===== src/rtl/cic_comp_fir_pkg.sv =====
`default_nettype none
// ============================================================================
// Module      : cic_comp_fir_pkg
// Description : Shared FSM encoding, default compensation coefficient table
//               and elaboration helpers for the CIC compensation FIR.
// Revision    : 1.0 - initial release
// ============================================================================
package cic_comp_fir_pkg;

    // FSM encoding: IDLE, MAC, ROUND, OUT
    typedef logic [1:0] state_t;
    localparam state_t c_st_idle  = 2'd0;
    localparam state_t c_st_mac   = 2'd1;
    localparam state_t c_st_round = 2'd2;
    localparam state_t c_st_out   = 2'd3;

    // Symmetric droop-compensation taps, Q1.15; the sum is 32768 for unity DC gain.
    localparam int c_coef_len = 32;
    localparam logic signed [15:0] c_coef_table [c_coef_len] = '{
        -16'sd10,  -16'sd20,  -16'sd30,  -16'sd25,    16'sd0,   16'sd40,
         16'sd80,  16'sd100,   16'sd60,  -16'sd50, -16'sd200, -16'sd350,
        -16'sd300, 16'sd200, 16'sd1500, 16'sd15389,
         16'sd15389, 16'sd1500, 16'sd200, -16'sd300, -16'sd350, -16'sd200,
        -16'sd50,  16'sd60,  16'sd100,   16'sd80,   16'sd40,    16'sd0,
        -16'sd25, -16'sd30,  -16'sd20,  -16'sd10
    };

    function automatic int clog2(input int value);
        int r;
        r = 0;
        for (int i = 0; i < 31; i++) begin
            if ((1 << i) < value) begin
                r = i + 1;
            end
        end
        return r;
    endfunction

    function automatic logic signed [15:0] coef_at(input int k);
        logic [4:0] idx;
        idx = k[4:0];
        if (k < 0 || k >= c_coef_len) begin
            return '0;
        end
        return c_coef_table[idx];
    endfunction

endpackage
`default_nettype wire


===== src/rtl/cic_comp_coef_rom.sv =====
`default_nettype none
// ============================================================================
// Module      : cic_comp_coef_rom
// Description : Coefficient ROM with a registered read (one cycle latency).
// Revision    : 1.0 - initial release
// ============================================================================
module cic_comp_coef_rom
    import cic_comp_fir_pkg::*;
#(
    parameter int COEF_WIDTH = 16,
    parameter int DEPTH      = 32,
    parameter int AW         = 5
) (
    input  logic                         clk,
    input  logic [AW-1:0]                i_addr,
    output logic signed [COEF_WIDTH-1:0] o_coef
);

    always_ff @(posedge clk) begin
        if (int'(i_addr) < DEPTH) begin
            o_coef <= COEF_WIDTH'(coef_at(int'(i_addr)));
        end else begin
            o_coef <= '0;
        end
    end

endmodule
`default_nettype wire


===== src/rtl/cic_comp_fir.sv =====
`default_nettype none
// ============================================================================
// Module      : cic_comp_fir
// Description : CIC droop-compensation FIR, sequential single-multiplier MAC,
//               optional 2:1 decimation, rounded/saturated valid/ready output.
//               Build option: CIC_COMP_FIR_SYMMETRIC_EN folds symmetric taps.
// Revision    : 1.0 - initial release
// ============================================================================
module cic_comp_fir
    import cic_comp_fir_pkg::*;
#(
    parameter int IN_WIDTH   = 32,
    parameter int OUT_WIDTH  = 16,
    parameter int COEF_WIDTH = 16,
    parameter int TAPS       = 32,
    parameter int ACC_WIDTH  = 56,
    parameter int SHIFT      = 15,
    parameter int DECIM      = 2
) (
    input  logic                 clk,
    input  logic                 rst,
    input  logic [IN_WIDTH-1:0]  in_data,
    input  logic                 in_valid,
    output logic [OUT_WIDTH-1:0] out_data,
    output logic                 out_valid,
    input  logic                 out_ready,
    input  logic                 clr_status,
    output logic                 overrun,
    output logic                 sat
);

`ifdef CIC_COMP_FIR_SYMMETRIC_EN
    localparam int c_mac_cycles = TAPS / 2;
`else
    localparam int c_mac_cycles = TAPS;
`endif
    localparam int c_aw = clog2(TAPS);
    localparam int c_xw = IN_WIDTH + 1;
    localparam int c_pw = c_xw + COEF_WIDTH;
    localparam logic [c_aw-1:0] c_last_ptr = c_aw'(TAPS - 1);
    localparam logic [c_aw-1:0] c_mac_last = c_aw'(c_mac_cycles - 1);
    localparam bit c_no_decim = (DECIM == 1);
    localparam logic signed [ACC_WIDTH-1:0] c_half    = ACC_WIDTH'(64'sd1 <<< (SHIFT - 1));
    localparam logic signed [ACC_WIDTH-1:0] c_out_max = ACC_WIDTH'((64'sd1 <<< (OUT_WIDTH - 1)) - 64'sd1);
    localparam logic signed [ACC_WIDTH-1:0] c_out_min = ~c_out_max;

    state_t                        r_state;
    logic signed [IN_WIDTH-1:0]    r_line [TAPS];
    logic [c_aw-1:0]               r_wptr;
    logic [c_aw-1:0]               r_rptr_a;
    logic [c_aw-1:0]               r_k;
    logic                          r_phase;
    logic                          r_pend_valid;
    logic signed [IN_WIDTH-1:0]    r_pend_data;
    logic signed [ACC_WIDTH-1:0]   r_acc;
    logic signed [OUT_WIDTH-1:0]   r_result;
    logic signed [OUT_WIDTH-1:0]   r_out_data;
    logic                          r_out_valid;
    logic                          r_overrun;
    logic                          r_sat;

    logic                          w_idle;
    logic                          w_accept;
    logic signed [IN_WIDTH-1:0]    w_accept_data;
    logic                          w_phase_wrap;
    logic                          w_trigger;
    logic [c_aw-1:0]               w_wptr_next;
    logic [c_aw-1:0]               w_rptr_a_dec;
    logic [c_aw-1:0]               w_rom_addr;
    logic signed [COEF_WIDTH-1:0]  w_coef;
    logic signed [IN_WIDTH-1:0]    w_xa;
    logic signed [c_xw-1:0]        w_x_op;
    logic signed [c_pw-1:0]        w_x_ext;
    logic signed [c_pw-1:0]        w_c_ext;
    logic signed [c_pw-1:0]        w_prod;
    logic signed [ACC_WIDTH-1:0]   w_prod_ext;
    logic signed [ACC_WIDTH-1:0]   w_sum;
    logic signed [ACC_WIDTH-1:0]   w_shifted;
    logic                          w_clip_hi;
    logic                          w_clip_lo;
    logic signed [OUT_WIDTH-1:0]   w_clip_val;
    logic                          w_load;
    logic                          w_result_drop;
    logic                          w_pend_drop;
    logic                          w_sat_evt;
    logic                          w_ovr_evt;

    // A held pending sample is always consumed before a fresh strobe.
    assign w_idle        = (r_state == c_st_idle);
    assign w_accept      = w_idle && (r_pend_valid || in_valid);
    assign w_accept_data = r_pend_valid ? r_pend_data : in_data;
    assign w_phase_wrap  = c_no_decim || r_phase;
    assign w_trigger     = w_accept && w_phase_wrap;
    assign w_wptr_next   = (r_wptr == c_last_ptr) ? '0 : r_wptr + c_aw'(1);
    assign w_rptr_a_dec  = (r_rptr_a == '0) ? c_last_ptr : r_rptr_a - c_aw'(1);
    assign w_pend_drop   = in_valid && !w_idle && r_pend_valid;

    // ROM address runs one tap ahead so the registered coefficient lines up with r_k.
    assign w_rom_addr = (r_state == c_st_mac && r_k != c_mac_last) ? r_k + c_aw'(1) : '0;

    cic_comp_coef_rom #(
        .COEF_WIDTH (COEF_WIDTH),
        .DEPTH      (c_mac_cycles),
        .AW         (c_aw)
    ) u_rom (
        .clk    (clk),
        .i_addr (w_rom_addr),
        .o_coef (w_coef)
    );

    assign w_xa = r_line[r_rptr_a];

`ifdef CIC_COMP_FIR_SYMMETRIC_EN
    logic [c_aw-1:0]            r_rptr_b;
    logic signed [IN_WIDTH-1:0] w_xb;

    assign w_xb   = r_line[r_rptr_b];
    assign w_x_op = {w_xa[IN_WIDTH-1], w_xa} + {w_xb[IN_WIDTH-1], w_xb};

    // Walks forward from the oldest sample, mirroring r_rptr_a.
    always_ff @(posedge clk) begin
        if (rst) begin
            r_rptr_b <= '0;
        end else if (w_idle && w_trigger) begin
            r_rptr_b <= w_wptr_next;
        end else if (r_state == c_st_mac) begin
            r_rptr_b <= (r_rptr_b == c_last_ptr) ? '0 : r_rptr_b + c_aw'(1);
        end
    end
`else
    assign w_x_op = {w_xa[IN_WIDTH-1], w_xa};
`endif

    assign w_x_ext    = {{(c_pw - c_xw){w_x_op[c_xw-1]}}, w_x_op};
    assign w_c_ext    = {{(c_pw - COEF_WIDTH){w_coef[COEF_WIDTH-1]}}, w_coef};
    assign w_prod     = w_x_ext * w_c_ext;
    assign w_prod_ext = {{(ACC_WIDTH - c_pw){w_prod[c_pw-1]}}, w_prod};

    assign w_sum      = r_acc + c_half;
    assign w_shifted  = w_sum >>> SHIFT;
    assign w_clip_hi  = (w_shifted > c_out_max);
    assign w_clip_lo  = (w_shifted < c_out_min);
    assign w_clip_val = w_clip_hi ? {1'b0, {(OUT_WIDTH - 1){1'b1}}} :
                        w_clip_lo ? {1'b1, {(OUT_WIDTH - 1){1'b0}}} :
                                    w_shifted[OUT_WIDTH-1:0];

    // Consumer acceptance frees the output register in the same cycle.
    assign w_load        = (r_state == c_st_out) && (!r_out_valid || out_ready);
    assign w_result_drop = (r_state == c_st_out) && r_out_valid && !out_ready;
    assign w_sat_evt     = (r_state == c_st_round) && (w_clip_hi || w_clip_lo);
    assign w_ovr_evt     = w_pend_drop || w_result_drop;

    always_ff @(posedge clk) begin
        if (rst) begin
            for (int i = 0; i < TAPS; i++) begin
                r_line[i] <= '0;
            end
            r_wptr  <= '0;
            r_phase <= 1'b0;
        end else if (w_accept) begin
            r_line[r_wptr] <= w_accept_data;
            r_wptr         <= w_wptr_next;
            r_phase        <= ~w_phase_wrap;
        end
    end

    always_ff @(posedge clk) begin
        if (rst) begin
            r_pend_valid <= 1'b0;
            r_pend_data  <= '0;
        end else if (w_idle) begin
            if (r_pend_valid) begin
                r_pend_valid <= in_valid;
                if (in_valid) begin
                    r_pend_data <= in_data;
                end
            end
        end else if (in_valid && !r_pend_valid) begin
            r_pend_valid <= 1'b1;
            r_pend_data  <= in_data;
        end
    end

    always_ff @(posedge clk) begin
        if (rst) begin
            r_state  <= c_st_idle;
            r_k      <= '0;
            r_rptr_a <= '0;
            r_acc    <= '0;
            r_result <= '0;
        end else begin
            case (r_state)
                c_st_idle: begin
                    if (w_trigger) begin
                        r_state  <= c_st_mac;
                        r_k      <= '0;
                        r_acc    <= '0;
                        r_rptr_a <= r_wptr;
                    end
                end
                c_st_mac: begin
                    r_acc    <= r_acc + w_prod_ext;
                    r_k      <= r_k + c_aw'(1);
                    r_rptr_a <= w_rptr_a_dec;
                    if (r_k == c_mac_last) begin
                        r_state <= c_st_round;
                    end
                end
                c_st_round: begin
                    r_result <= w_clip_val;
                    r_state  <= c_st_out;
                end
                default: begin
                    r_state <= c_st_idle;
                end
            endcase
        end
    end

    always_ff @(posedge clk) begin
        if (rst) begin
            r_out_data  <= '0;
            r_out_valid <= 1'b0;
        end else if (w_load) begin
            r_out_data  <= r_result;
            r_out_valid <= 1'b1;
        end else if (r_out_valid && out_ready) begin
            r_out_valid <= 1'b0;
        end
    end

    // A flag event in the same cycle as clr_status keeps the flag set.
    always_ff @(posedge clk) begin
        if (rst) begin
            r_overrun <= 1'b0;
            r_sat     <= 1'b0;
        end else begin
            if (w_ovr_evt) begin
                r_overrun <= 1'b1;
            end else if (clr_status) begin
                r_overrun <= 1'b0;
            end
            if (w_sat_evt) begin
                r_sat <= 1'b1;
            end else if (clr_status) begin
                r_sat <= 1'b0;
            end
        end
    end

    assign out_data  = r_out_data;
    assign out_valid = r_out_valid;
    assign overrun   = r_overrun;
    assign sat       = r_sat;

endmodule
`default_nettype wire


===== config.mk =====
export PLATFORM = asap7
export DESIGN_NAME = cic_comp_fir
export DESIGN_NICKNAME = d
export VERILOG_FILES = /design/src/rtl/cic_comp_fir_pkg.sv /design/src/rtl/cic_comp_coef_rom.sv /design/src/rtl/cic_comp_fir.sv
export SDC_FILE = /design/constraint.sdc
export NUM_CORES = 2
export LEC_CHECK = 0
export ABC_CLOCK_PERIOD_IN_PS = 1541
export BUFFER_PORTS_ARGS = -buffer_cell BUFx2_ASAP7_75t_R
export CAP_MARGIN = 10
export CORE_UTILIZATION = 60
export CORNER = BC
export DETAILED_ROUTE_END_ITERATION = 6
export MAX_ROUTING_LAYER = M5
export PLACE_DENSITY = 0.78
export SYNTH_ARGS = -nofsm -noshare
export SYNTH_HDL_FRONTEND = slang
export SYNTH_HIERARCHICAL = 1
export SYNTH_MINIMUM_KEEP_SIZE = 0
export SYNTH_SLANG_ARGS = --single-unit
export TNS_END_PERCENT = 30

===== constraint.sdc =====
# times in ps, capacitances in fF
create_clock -name clk -period 1541 [get_ports clk]
set_clock_uncertainty 20 [all_clocks]
set_input_delay 308.2 -clock clk [delete_from_list [all_inputs] [get_ports clk]]
set_output_delay 308.2 -clock clk [all_outputs]
set_load 3 [all_outputs]

==> results.toml <==
[synth]
synth_nets = 10100
synth_largest_area_cell = "DFFHQNx1"
ys_seq_elements = 1183
synth.avg_cell_area_um2 = 0.121
async_flop_share = 0
synth_area_um2 = 1140
synth_seq_area_share = 0.301
synth_most_common_cell = "INVx1"
synth.distinct_cells = 47
yosys-top-cells-count = "INVx1, OR3x1, DFFHQNx1"
postSynthCellCount = 9497
yosysTopAreaCellShare = 0.301
synth_warnings = 33
synth_ff_type = "DFFHQNx1"
yosys-top-cells-area = "DFFHQNx1, OAI21x1, OR3x1"

[global_routing]
track_usage = 0.203
grt_max_degree = 174
globalRouteOverflowTotal = 0
grt_pass1_wl_um = 42000
grt_pass1_vias = 73200

[floorplanning]
design.core.area_um2 = 1900
dieArea_um2 = 2090
dieHeight_um = 45.7
fp.dieW_um = 45.7
num_io_pins = 56
start_util = 0.604
num_rows = 161

[clock_network]
clkSinkCount = 1183
clock_latency_ps = 87
cts_setup_buffers = 0
clock-root-buffer = "BUFx16f"
ctsResizeCount = 0
cts_buffers = 59
cts_tree = "done"
ctsHoldBuffers = 0
htreeDepth = 2
clockBufferDepth = 3
cts.clk_slew.worst_paths_ps = 14

[place]
io_buffers = 55
gp_congestion = 0.714
dp_hpwl_um = 18000

[run_status]
outcome = "finished with violations"
violations = "slew limit"

[sta]
setup_viol = 0
slew_headroom = -0.343
finalCritPeriodShare = 0.865
max_slew.worst_pin.slew_ps = 430
slew_viol_final = 394
hold_violations = 0
max_clock_freq_mhz = 750
fin_tns_setup_ps = 0
rsz0062_at_grt = "no"
fin_crit_ps = 1333

[final_layout]
final_util = 0.604
fin_nets = 9443
syn2layout_area_growth_pct = 0.00856
n_antenna_cell = 0
drive_above_1_share = 0.178

[detailed_routing]
postRouteAntennaNets = 0
vias = 83000
via_per_inst = 8.91
drt_iter0_drc = 2858
wl_per_cell_um = 3.00
dr.pass1.iters = 7
drc = 0
drt-total-wl_um = 28000

[critical_path]
start_kind = "flip-flop"
required_ps = 1583
end_kind = "flip-flop"
worstPathArrival_ps = 1376
path_class = "reg2reg"
crit_fanout = 169

[worst_hold_path]
hp-class = "reg2reg"
holdCritStartpoint = "r_line[31][26]$_SDFFCE_PN0P_"

[flow_run]
maxCapViolCount = 0
==> kinds of logic (layout without fill, tap and decap cells) <==
group                    after synthesis  after routing  share of synthesized area
buffers and inverters               2270           1686                      0.109
AND/OR/NAND/NOR                     3168           3168                      0.244
flip-flops                          1183           1183                      0.301
AO/OA/AOI/OAI                       2040           2040                      0.210
XOR/XNOR                             219            219                     0.0307
adder cells (fa/ha/maj)              617            617                      0.105
==> per-stage QoR <==
stage	area, µm²	setup slack, ps	std cells	hold slack (ps)
6_report	1140	208	9316	15.7
5_1_grt	1140	195	9316	16.3
4_1_cts	1140	252	9311	15.8
3_5_place_dp	1110	265	9206	15.5
3_3_place_gp	1110	282	9206	15.2
2_1_floorplan	1140	605	9497	14.4
==> cell usage in the layout, fill, tap and decap left out, types with 78 or more instances in the layout <==
master and count:
AO21x1 116, MAJx2 80, XNOR2x2 127, AND2x2 227
INVx1 1405, OAI21x1 1059, OA211x2 560, NAND2x1 894
FAx1 537, XOR2x2 92, OA21x2 78, OR2x2 92
NOR2x1 97, AND3x1 434, OR3x1 1348, DFFHQNx1 1179
BUFx3 85
==> state kept, by name, indices dropped and copies added (netlist names), 2 cells and up, named ones only <==
| register | cells |
|---|---|
| r_wptr | 5 |
| u_rom/o_coef | 12 |
| r_acc | 56 |
| r_pend_data | 32 |
| r_result | 16 |
| r_rptr_a | 5 |
| r_line | 1024 |
| r_state | 2 |
| r_k | 5 |
| out_data | 16 |
==> path summary, 6_finish.rpt <==
path | cells after the start | to | slack (ps)
setup / recovery | 25 | r_acc[49]$_SDFFE_PP0P_ | 208
hold / removal | 1 | r_line[31][26]$_SDFFCE_PN0P_ | 16
setup reg to reg | 25 | r_acc[49]$_SDFFE_PP0P_ | 208
hold reg to reg | 1 | r_line[31][26]$_SDFFCE_PN0P_ | 16
==> routing by layer <==
layer / vias to the layer above / global-route usage / wire, µm / part of all wire
M7: - / - / 0 / 0
M6: 0 / - / 0 / 0
M5: 0 / 0.0169 / 478 / 0.017
M4: 428 / 0.0392 / 4510 / 0.16
M3: 7236 / 0.328 / 14100 / 0.50
M2: 46500 / 0.375 / 8940 / 0.32
M1: 28800 / - / - / -
==> final cells by class <==
type                    count  area [µm²]
flip-flops and latches   1183         345
multi-input cells        6044         675
clock inverters            18        3.53
fillers                  9313         752
well taps                 403        11.8
clock buffers              87        31.6
repair buffers            164        15.9
inverters                1417        62.2
==> critical path: stages, from the launching register on <==
cell and delay (ps):
DFFHQNx3 97, BUFx6f 39, OA211x2 91, OR3x1 23, AO33x2 30, AO221x1 61
NAND2x1 32, FAx1 159, OR3x1 58, AND4x1 22, FAx1 130, OR3x1 43
AO21x1 17, AO211x2 17, AND5x2 27, INVx2 13, FAx1 77, MAJx2 39
OA21x2 15, OA211x2 27, OAI21x1 22, AO211x2 28, AND3x1 38, AO221x1 25
XNOR2x2 26, OAI22x1 10
Power is left out: the tool's default activity adds up to more than one toggle a clock period on the data nets, which glitch-free logic cannot reach.
